File: config.mk
export PLATFORM = ihp-sg13g2
export DESIGN_NAME = ex_pipe
export DESIGN_NICKNAME = d
export VERILOG_FILES = /design/src/rtl/ex_pipe.sv
export SDC_FILE = /design/constraint.sdc
export NUM_CORES = 1
export LEC_CHECK = 0
export BUFFER_PORTS_ARGS = -buffer_cell sg13g2_buf_2
export CORE_MARGIN = 20
export CORE_UTILIZATION = 45
export CTS_BUF_LIST = sg13g2_buf_4 sg13g2_buf_8 sg13g2_buf_16
export CTS_CLUSTER_SIZE = 5
export DETAILED_ROUTE_END_ITERATION = 16
export GPL_TIMING_DRIVEN = 0
export SLEW_MARGIN = 10
export SYNTH_ARGS = -nofsm -noshare
export SYNTH_HDL_FRONTEND = slang
export SYNTH_SLANG_ARGS = --single-unit
File: constraint.sdc
create_clock -name clk -period 3 [get_ports clk]
set_clock_uncertainty 0.15 [all_clocks]
set_input_delay 0 -clock clk [delete_from_list [all_inputs] [get_ports clk]]
set_output_delay 0 -clock clk [all_outputs]
set_load 0.02 [all_outputs]
File: src/rtl/ex_pipe.sv
// Execute stage: src1 select, saturating ALU, N/Z/V flags, valid/ready output register.
// Define EX_ITER_SHIFT_EN for a 1-bit/cycle iterative shifter instead of the barrel shifter.
module ex_pipe #(
   parameter int WIDTH   = 16,
   parameter int IMM_W   = 8,
   parameter int SHAMT_W = 4
) (
   input  logic               clk,
   input  logic               rst,
   input  logic               flush,
   input  logic               in_valid,
   output logic               in_ready,
   input  logic [2:0]         func,
   input  logic               src1sel,
   input  logic [WIDTH-1:0]   p0,
   input  logic [WIDTH-1:0]   p1,
   input  logic [IMM_W-1:0]   imm,
   input  logic [SHAMT_W-1:0] shamt,
   output logic               out_valid,
   input  logic               out_ready,
   output logic [WIDTH-1:0]   dst,
   output logic [WIDTH-1:0]   sdata,
   output logic               N,
   output logic               Z,
   output logic               V
);

   localparam logic [2:0] F_ADD = 3'b000, F_SUB = 3'b001, F_AND = 3'b010, F_NOR = 3'b011,
                          F_SLL = 3'b100, F_SRL = 3'b101, F_SRA = 3'b110, F_LLB = 3'b111;
   localparam logic [WIDTH-1:0] MAXP = {1'b0, {(WIDTH-1){1'b1}}};
   localparam logic [WIDTH-1:0] MAXN = {1'b1, {(WIDTH-1){1'b0}}};

   logic [WIDTH-1:0] w_imm_sx, w_src1, w_sum, w_diff, w_sat, w_shift, w_res;
   logic             w_add_ov, w_sub_ov, w_v, w_wr_nv, w_wr_z;
   logic             w_idle, w_accept, w_go_iter;

   assign w_imm_sx = {{(WIDTH-IMM_W){imm[IMM_W-1]}}, imm};
   assign w_src1   = src1sel ? w_imm_sx : p1;
   assign w_sum    = p0 + w_src1;
   assign w_diff   = p0 - w_src1;
   assign w_add_ov = (p0[WIDTH-1] == w_src1[WIDTH-1]) && (w_sum[WIDTH-1]  != p0[WIDTH-1]);
   assign w_sub_ov = (p0[WIDTH-1] != w_src1[WIDTH-1]) && (w_diff[WIDTH-1] != p0[WIDTH-1]);
   // On overflow the true result always has the sign of src0, so clamp toward it
   assign w_sat    = p0[WIDTH-1] ? MAXN : MAXP;

`ifdef EX_ITER_SHIFT_EN
   typedef enum logic {S_IDLE, S_SHIFT} state_t;

   state_t             r_state;
   logic [WIDTH-1:0]   r_acc, r_p1, w_step;
   logic [SHAMT_W-1:0] r_cnt;
   logic [2:0]         r_fn;
   logic               w_is_shift;

   function automatic logic [WIDTH-1:0] f_shift1(input logic [2:0] fn, input logic [WIDTH-1:0] a);
      case (fn)
         F_SLL:   f_shift1 = {a[WIDTH-2:0], 1'b0};
         F_SRL:   f_shift1 = {1'b0, a[WIDTH-1:1]};
         default: f_shift1 = {a[WIDTH-1], a[WIDTH-1:1]};
      endcase
   endfunction

   assign w_is_shift = (func == F_SLL) || (func == F_SRL) || (func == F_SRA);
   assign w_idle     = (r_state == S_IDLE);
   assign w_go_iter  = w_accept && w_is_shift && (shamt > SHAMT_W'(1));
   assign w_step     = f_shift1(r_fn, r_acc);
   // shamt 0/1 still complete in one cycle; longer shifts divert to the SHIFT state
   assign w_shift    = (shamt == '0) ? p0 : f_shift1(func, p0);
`else
   assign w_idle    = 1'b1;
   assign w_go_iter = 1'b0;
   always_comb begin
      case (func)
         F_SLL:   w_shift = p0 << shamt;
         F_SRL:   w_shift = p0 >> shamt;
         default: w_shift = $signed(p0) >>> shamt;
      endcase
   end
`endif

   assign in_ready = w_idle && (!out_valid || out_ready);
   assign w_accept = in_valid && in_ready;

   always_comb begin
      w_res   = '0;
      w_v     = 1'b0;
      w_wr_nv = 1'b0;
      w_wr_z  = 1'b0;
      case (func)
         F_ADD: begin
            w_res   = w_add_ov ? w_sat : w_sum;
            w_v     = w_add_ov;
            w_wr_nv = 1'b1;
            w_wr_z  = 1'b1;
         end
         F_SUB: begin
            w_res   = w_sub_ov ? w_sat : w_diff;
            w_v     = w_sub_ov;
            w_wr_nv = 1'b1;
            w_wr_z  = 1'b1;
         end
         F_AND: begin
            w_res  = p0 & w_src1;
            w_wr_z = 1'b1;
         end
         F_NOR: begin
            w_res  = ~(p0 | w_src1);
            w_wr_z = 1'b1;
         end
         F_SLL, F_SRL, F_SRA: begin
            w_res  = w_shift;
            w_wr_z = 1'b1;
         end
         default: w_res = w_imm_sx;
      endcase
   end

   always_ff @(posedge clk or posedge rst) begin
      if (rst) begin
         out_valid <= 1'b0;
         dst       <= '0;
         sdata     <= '0;
         N         <= 1'b0;
         Z         <= 1'b0;
         V         <= 1'b0;
`ifdef EX_ITER_SHIFT_EN
         r_state   <= S_IDLE;
         r_acc     <= '0;
         r_p1      <= '0;
         r_cnt     <= '0;
         r_fn      <= F_SLL;
`endif
      end else if (flush) begin
         out_valid <= 1'b0;
`ifdef EX_ITER_SHIFT_EN
         r_state   <= S_IDLE;
`endif
      end else begin
         if (out_valid && out_ready)
            out_valid <= 1'b0;
         if (w_accept && !w_go_iter) begin
            dst       <= w_res;
            sdata     <= p1;
            out_valid <= 1'b1;
            if (w_wr_nv) begin
               N <= w_res[WIDTH-1];
               V <= w_v;
            end
            if (w_wr_z)
               Z <= (w_res == '0);
         end
`ifdef EX_ITER_SHIFT_EN
         if (w_go_iter) begin
            r_state <= S_SHIFT;
            r_acc   <= f_shift1(func, p0);
            r_cnt   <= shamt - SHAMT_W'(1);
            r_fn    <= func;
            r_p1    <= p1;
         end
         if (r_state == S_SHIFT) begin
            if (r_cnt == SHAMT_W'(1)) begin
               dst       <= w_step;
               sdata     <= r_p1;
               Z         <= (w_step == '0);
               out_valid <= 1'b1;
               r_state   <= S_IDLE;
            end else begin
               r_acc <= w_step;
               r_cnt <= r_cnt - SHAMT_W'(1);
            end
         end
`endif
      end
   end

endmodule

# Yosys cells after proc, flatten, opt, wreduce, memory -nomap -nowiden
# Index checks and enable logic that the tools add are counted.
[totals]
word_cells = 52
regBits = 36
inputBits = 53
[op_classes]
add_sub_neg = 2
bitwise_logic = 4
eq_ne = 10
reduce_logical = 15
shift = 3
mux = 12
[op_table]
columns = ["op", "count"]
rows = [
  ["$pmux W16 S5", 1],
  ["$mux W16", 4],
  ["$pmux W16 S2", 1],
  ["$add A16 B16 Y16", 1],
  ["$and A16 B16 Y16", 1],
  ["$logic_not A16 Y1", 1],
  ["$not A16 Y16", 1],
  ["$or A16 B16 Y16", 1],
  ["$shl A16 B4 Y16", 1],
  ["$shr A16 B4 Y16", 1],
  ["$sshr A16 B4 Y16", 1],
  ["$sub A16 B16 Y16", 1],
  ["$eq A3 B3 Y1 const B", 3],
  ["$reduce_or A7 Y1", 1],
  ["$eq A3 B2 Y1 const B", 2],
  ["$reduce_and A3 Y1", 2],
  ["$mux W1", 5],
  ["$logic_and A1 B1 Y1", 4],
  ["$eq A3 B1 Y1 const B", 1],
  ["$logic_not A3 Y1", 1],
  ["$ne A1 B1 Y1", 3],
  ["$reduce_bool A3 Y1", 1],
  ["$reduce_or A3 Y1", 1],
  ["$pmux W1 S2", 1],
  ["6 further kinds", 6],
]

# Depth between registers and ports, before layout
# Gate-level depths: netlist of run 1.
[logic_depth]
ltp_word = 7
depth_mapped = 17
ltp_nobuf = 12

# Worst setup path after synthesis of run 1
# OpenSTA, ideal clock, no wires.
[synth_path]
path_type = "input -> register"
from = "in src1sel"
to = "reg Z"
stages = 16
path_slack_ns = 0.802
required_ns = 2.722
path_buffers = 4
setup_ns = 0.128
arrival_time_ns = 1.921
cell_sequence = "buf_16 -> buf_16 -> mux2_1 -> buf_2 -> xnor2_1 -> a221oi_1 -> nand4_1 -> nor3_1 -> a221oi_1 -> buf_2 -> a21o_1 -> a221oi_1 -> nand4_1 -> nor4_1 -> nand4_1 -> o21ai_1"
[synth_between]
elab_chain_cells = 7
word_cells_on_any_way = 16
classes_between = "add/sub: 2; eq/ne: 4; mux: 4; bitwise: 3; reduce/logical: 3"
[synth_rtl]
columns = ["item", "line_no", "rtl"]
rows = [
  ["start, declared", "14", "input logic src1sel,"],
  ["$mux W16 *", "38", "assign w_src1 = src1sel ? w_imm_sx : p1;"],
  ["$sub A16 B16 Y16 / $add A16 B16 Y16 (equally long branches)", "40, 39", ""],
  ["$ne A1 B1 Y1 (on tied branches)", "42, 41", ""],
  ["$logic_and A1 B1 Y1 (on tied branches)", "42, 41", ""],
  ["$mux W16 (on tied branches)", "97, 91", ""],
  ["$pmux W16 S5 *", "89", "case (func)"],
  ["$logic_not A16 Y1 *", "150", "Z <= (w_res == '0);"],
  ["end signal, assigned", "150", ""],
  ["end, declared", "24", "output logic Z,"],
]
# Mark *: on every way between the ends. The rest lies on a longest branch, timed or not.
# A chain may end at the register's enable or synchronous reset.

# Final worst setup path of run 1
[layout_path]
from = "in p1[0]"
to = "reg Z"
[layout_between]
elab_chain_cells = 7
word_cells_on_any_way = 14
classes_between = "add/sub: 2; eq/ne: 2; mux: 4; bitwise: 3; reduce/logical: 3"
[layout_rtl]
columns = ["item", "line_no", "rtl"]
rows = [
  ["start, declared", "16", "input logic [WIDTH-1:0] p1,"],
  ["$mux W16 *", "38", ""],
  ["$sub A16 B16 Y16 / $add A16 B16 Y16 (equally long branches)", "40, 39", ""],
  ["$ne A1 B1 Y1 (on tied branches)", "42, 41", ""],
  ["$logic_and A1 B1 Y1 (on tied branches)", "42, 41", ""],
  ["$mux W16 (on tied branches)", "97, 91", ""],
  ["$pmux W16 S5 *", "89", ""],
  ["$logic_not A16 Y1 *", "150", ""],
]
# Marked as above.

==> out/qor.yml, run 1 <==
critical_path.slowest_cell: "dlygate4sd3_1"
antenna_cells: 0
ioPinCount: 90
die_h_um: 194.2
antenna_found_initial: 0
netlist_instances: 870
grt_usage_pct: 11.96
drive_gt1_share_pct: 11.57
core_um2: 23220
cts_root_buf: "buf_8"
areaGrowthSynthToFinish_pct: 17.15
pwr-share-comb_pct: 43.8
start_util_pct: 46.06
die-area_um2: 37710
cp_num_buf_inv: 6
dp.final_hpwl_um: 28430
critical-path-top-delay-family: "compound AO/OA/AOI/OAI gates"
detail-route-antenna-nets: 0
yosys_register_bits: 36
setup_violations: 0
routabilityCongestion: 0.5676
p_int_mw: 1.353
clkPwrFrac_pct: 18.1
clk_path_buf_depth: 2
endpoint_kind: "flip-flop"
rrSetupSlack_ns: 1.56
clkLatencyLatePin_ns: 0.17
cts_sinks: 36
slew_headroom_pct: 81.38
synthesis.nets: 923
drc_errors: 0
status: "finished, final reports clean"
grt_pass1_vias: 7188
worstPathRequired_ns: 2.89
num_rows: 40
crit_chain: "dlygate4sd3_1 -> buf_2 -> mux2_1 -> buf_4 -> a22oi_1 -> or4_1 -> a221oi_1 -> o21ai_1 -> buf_4 -> nand2_1 -> a21oi_2 -> buf_4 -> buf_1 -> a221oi_1 -> nand4_1 -> nor4_2 -> nand4_1 -> o21ai_1"
p_total_mw: 2.058
drv_slew: 0
firstDrtPassIters: 5
final_common_cell: "buf_1"
switchingPower_mw: 0.7046
seq_area_um2: 1764
wl_per_cell_um: 32.44
fp.dieW_um: 194.2
ys_seq_area_share_pct: 16.49
period_share_pct: 96.69
path_common_cell: "buf_4"
grt-ovfl-total: 0
hold_class: "in2async"
nFillCells: 1440
htreeDepth: 3
nets: 1105
synth_top_area_share_pct: 16.49
grt_pass1_wl_um: 50340
worst_pin_slew_ns: 0.4670
critPathArrivalTime_ns: 2.79
yosysWarnings: 1
ys_types: 35
drv_fanout: 0
cts_tree: "built"
worstPathMaxFanout: 8
drt_first_iter_violations: 700
max_cap_viol_count: 0
yosysTopAreaCell: "dfrbpq_1"
path_clk_slew_ns: 0.03
r2r_cells: 8
tapCellCount: 0
clock.fmax_mhz: 344.8
r2r_end: "dst[0]$_DFFE_PP0P_"
via_count: 7507
max_stage_delay_ns: 0.35
ir_drop_mv: 3.960
grt_max_degree: 9
r2r_start: "out_valid$_DFFE_PP0P_"
numCtsBuffers: 9
swShare_pct: 34.24
multi_input_area_um2: 7849
syn_area_per_cell_um2: 12.30
fin_crit_ns: 2.901
synthTopCellsByArea: "dfrbpq_1, mux2_1, o21ai_1"
worstSetupStartpointType: "primary input"
hold_viol_final: 0
pwr-share-seq_pct: 38.1
p_leak_nw: 721.5
wl_um: 34190
crit_type: "in2reg"
portBuffers: 70
powerDensity_nw_per_um2: 164.2
layout_common_cells: "buf_1, o21ai_1, buf_2"
viasPerCell: 7.122
netlist_area_um2: 10700
fin_util_pct: 53.96
[power by group through the flow]
| stage | registers [mW] | logic (mW) | clock network [mW] |
|---|---|---|---|
| 2_1_floorplan | 0.838 | 0.515 | 0 |
| 3_3_place_gp | 0.791 | 0.821 | 0 |
| 3_5_place_dp | 0.791 | 0.851 | 0 |
| 4_1_cts | 0.787 | 0.871 | 0.377 |
| 5_1_grt | 0.793 | 0.966 | 0.399 |
| 6_report | 0.785 | 0.901 | 0.372 |
[state kept, by name, indices dropped and copies added (netlist names)]
signal     flops
out_valid      1
V              1
dst           16
N              1
Z              1
sdata         16
[cells in the mapped netlist (all sizes together)]
| master | number |
|---|---|
| nor2 | 77 |
| buf | 95 |
| a21oi | 70 |
| a22oi | 30 |
| nor2b | 12 |
| mux4 | 21 |
| dfrbpq | 36 |
| mux2 | 60 |
| nand2b | 18 |
| nand3 | 30 |
| o21ai | 101 |
| xor2 | 12 |
| nor4 | 13 |
| nand4 | 11 |
| and3 | 3 |
| nand3b | 4 |
| inv | 45 |
| or4 | 3 |
| xnor2 | 25 |
| and2 | 19 |
| a21o | 23 |
| or3 | 3 |
| a221oi | 28 |
| nor3 | 31 |
| and4 | 5 |
| or2 | 13 |
| nand2 | 82 |
[per-stage QoR]
stage               setup TNS, ns  instances  worst slack (ns)  instance area [um^2]  hold slack [ns]
finish                          0       1054           0.09943                 12530          0.01988
global placement                0        940           0.03947                 11330         -0.02985
CTS                             0       1046           0.02969                 12420          0.02855
global route             -0.01211       1054          -0.01211                 12530          0.02950
detailed placement         -3.876       1008           -0.7522                 11830         -0.02879
floorplan                       0        870            0.8015                 10700         -0.09728
[metal layers]
layer	vias up	wire, um	track usage, %
Metal1	3507	-	-
Metal2	3490	14630	28.21
Metal4	27	3368	0.3591
Metal5	-	218	0
Metal3	483	15970	20.13
[logic make-up (layout without fill, tap and decap cells)]
family	count (synthesis)	in the layout	synth area share [%]
and+or+nand+nor	324	324	26.11
AOI/OAI and AO/OA	252	252	24.23
buffers and inverters	140	324	10.50
muxes	81	81	17.66
xor gates and xnor gates	37	37	5.021
DFF	36	36	16.49
[worst register-to-register path: stages, from the launching register on]
cell,delay [ns]
dfrbpq_1,0.18
nand2b_1,0.09
nand3b_1,0.06
buf_1,0.11
buf_1,0.11
buf_1,0.18
buf_1,0.14
buf_1,0.17
a21o_1,0.15
[layout make-up]
type,instances,share of cell area (%)
timing repair buffer,172,12.52
multi-input combinational,694,62.63
clock inverter,4,0.1737
clock buffer,9,1.694
buffer,94,6.920
inverter,45,1.983
sequential,36,14.07
[worst max-delay path by stage]
| stage | startpoint | endpoint | slack [ns] | cells past startpoint |
|---|---|---|---|---|
| after global routing | p1[4] | Z$_DFFE_PP0P_ | -0.01 | 19 |
| final | p1[0] | Z$_DFFE_PP0P_ | 0.1 | 18 |
| after detailed placement | src1sel | Z$_DFFE_PP0P_ | -0.75 | 20 |
| after global placement | p0[3] | Z$_DFFE_PP0P_ | 0.04 | 15 |
| after CTS | p1[4] | Z$_DFFE_PP0P_ | 0.03 | 19 |
| after floorplan | src1sel | Z$_DFFE_PP0P_ | 0.80 | 16 |
[what timing repair did]
item,4_1_cts,5_1_grt
hold endpoints to repair,17,0
endpoints found under the setup margin,11,1
pin swaps,3,7
resized for setup,2,10
setup buffers,7,9
hold buffers,18,0
gates cloned,0,0
(Power assumes the default switching activity.)
==> run 2: changes to the inputs <==
clock period = 2.8 ns   (was 3 ns; I/O delays follow)
==> run 2 against run 1 <==
Against the previous run:
- flip-flop and latch count did not move
- register-to-register slack got worse by 0.22 ns
- total power rose by 7.5%
- core utilization rose by 0.44 points
- hold slack improved by 0.0031 ns
- non-clock buffer count rose by 9
- count of clock-buffer cells in the layout did not move
- combinational power rose by 8.3%
- sequential share of layout area fell by 0.11 points
- first-iteration DRC count rose by 6.0%
- via count rose by 0.89%
- largest cell class unchanged
==> out/qor.yml, run 2 (synthesis gave the netlist of run 1 again) <==
status: "finished, final reports clean"
critical_path.slowest_cell: "dlygate4sd3_1"
htreeDepth: 3
tapCellCount: 0
die-area_um2: 37710
drv_slew: 0
p_leak_nw: 716.2
cts_tree: "built"
fin_crit_ns: 2.699
crit_chain: "dlygate4sd3_1 -> buf_1 -> mux2_2 -> nand3_1 -> and3_1 -> buf_1 -> nor3_2 -> nor4_1 -> nand2_1 -> a21oi_2 -> buf_4 -> buf_1 -> a221oi_1 -> nand4_1 -> nor4_2 -> nand4_1 -> o21ai_1"
powerDensity_nw_per_um2: 175.2
drive_gt1_share_pct: 12.14
clock.fmax_mhz: 370.6
cp_num_buf_inv: 5
setup_violations: 0
ir_drop_mv: 4.302
cts_root_buf: "buf_8"
antenna_found_initial: 0
ioPinCount: 90
p_total_mw: 2.213
switchingPower_mw: 0.7556
pwr-share-comb_pct: 44.1
layout_common_cells: "buf_1, o21ai_1, buf_2"
clkLatencyLatePin_ns: 0.17
nets: 1114
swShare_pct: 34.14
dp.final_hpwl_um: 28430
firstDrtPassIters: 5
drt_first_iter_violations: 742
period_share_pct: 96.38
slew_headroom_pct: 81.51
p_int_mw: 1.457
drv_fanout: 0
numCtsBuffers: 9
wl_metal2_um: 14820
fp.dieW_um: 194.2
die_h_um: 194.2
via_count: 7574
dp_slack_ns: -0.9522
hold_slack_ns: 0.02299
max_stage_delay_ns: 0.35
final_common_cell: "buf_1"
grt_usage_pct: 12.00
worstPathRequired_ns: 2.69
grt_pass1_vias: 7228
setup_ws_ns: 0.1013
grt_pass1_wl_um: 50540
detail-route-antenna-nets: 0
critPathArrivalTime_ns: 2.59
portBuffers: 70
cts_sinks: 36
placed_area_um2: 11830
clk_path_buf_depth: 2
dr_wl_metal4_um: 3246
start_util_pct: 46.06
reg_top3: "dst: 16 flops, sdata: 16 flops"
areaGrowthSynthToFinish_pct: 18.10
final_area_um2: 12630
core_um2: 23220
pwr-share-seq_pct: 38.0
worstPathMaxFanout: 8
critical-path-top-delay-family: "simple AND/OR/NAND/NOR gates"
crit_type: "in2reg"
antenna_cells: 0
drc_errors: 0
fin_util_pct: 54.40
grt-ovfl-total: 0
routabilityCongestion: 0.5676
grt_max_degree: 9
clkPwrFrac_pct: 17.9
worst_pin_slew_ns: 0.4637
worstSetupStartpointType: "primary input"
path_clk_slew_ns: 0.03
wl_per_cell_um: 32.26
max_cap_viol_count: 0
num_rows: 40
path_common_cell: "buf_1"
hold_viol_final: 0
wl_um: 34290
endpoint_kind: "flip-flop"
hold_class: "in2async"
metal3_length_um: 16070
viasPerCell: 7.125
==> run 2: changes by cell type in the layout (fill, tap and decap cells not counted) <==
cell,previous run,this run
buf_1,150,157
buf_4,9,12
nor2_1,73,71
nor2_2,4,6
a21oi_1,66,65
a21oi_2,4,5
buf_2,84,83
dlygate4sd2_1,0,1
dlygate4sd3_1,18,17
mux2_1,60,59
mux2_2,0,1
nor2b_1,11,10
nor2b_2,1,2
==> run 2: final cells by class <==
cell class,count,area (um^2)
fill,1437,10590
inverter,45,248.6
timing repair buffer,181,1653
multi-input combinational,694,7867
clock inverter,4,21.77
clock buffer,9,212.3
sequential,36,1764
buffer,94,867.3
==> run 2: worst register-to-register path, stage delays in order (launching register included) <==
cell	delay (ns)
dfrbpq_1	0.18
nand2b_1	0.09
nand3b_1	0.06
buf_1	0.11
buf_1	0.11
buf_1	0.19
buf_1	0.14
buf_1	0.21
a21oi_1	0.11
==> run 2: stage by stage <==
step                      TNS (ns)  cells
final                            0   1063
after global placement     -0.1605    940
after global routing      -0.01392   1063
after floorplan                  0    870
after detailed placement    -7.076   1008
after CTS                        0   1048
==> run 2: power by group through the flow <==
stage,clock network (mW),registers [mW],logic [mW]
after floorplan,0,0.898,0.551
after global placement,0,0.848,0.880
after detailed placement,0,0.847,0.912
after CTS,0.404,0.843,0.937
after global routing,0.428,0.849,1.05
final,0.396,0.841,0.976
==> run 2: routing by layer <==
layer / up-vias / global-route usage, % / part of all wire (%)
Metal5: - / 0 / 0.45
Metal4: 22 / 0.3591 / 9.5
Metal3: 452 / 20.21 / 47
Metal2: 3576 / 28.30 / 43
Metal1: 3524 / - / -
==> run 2: path summary, 6_finish.rpt <==
| check | start | end | slack, ns | cells after the start |
|---|---|---|---|---|
| max | p1[7] | Z$_DFFE_PP0P_ | 0.10 | 17 |
| min | rst | sdata[7]$_DFFE_PP0P_ | 0.02 | 3 |
| max reg2reg | out_valid$_DFFE_PP0P_ | dst[14]$_DFFE_PP0P_ | 1.34 | 8 |
| min reg2reg | dst[7]$_DFFE_PP0P_ | dst[7]$_DFFE_PP0P_ | 0.13 | 2 |
| max in group asynchronous | rst | dst[7]$_DFFE_PP0P_ | 1.72 | 6 |
| min in group clk | p1[3] | sdata[3]$_DFFE_PP0P_ | 0.06 | 2 |
==> run 2: what timing repair did <==
item	4_1_cts	5_1_grt
gates resized for setup	7	14
setup buffers	9	17
hold buffers	18	0
setup endpoints to repair	16	1
pin swaps	5	20
hold endpoints to repair	17	0
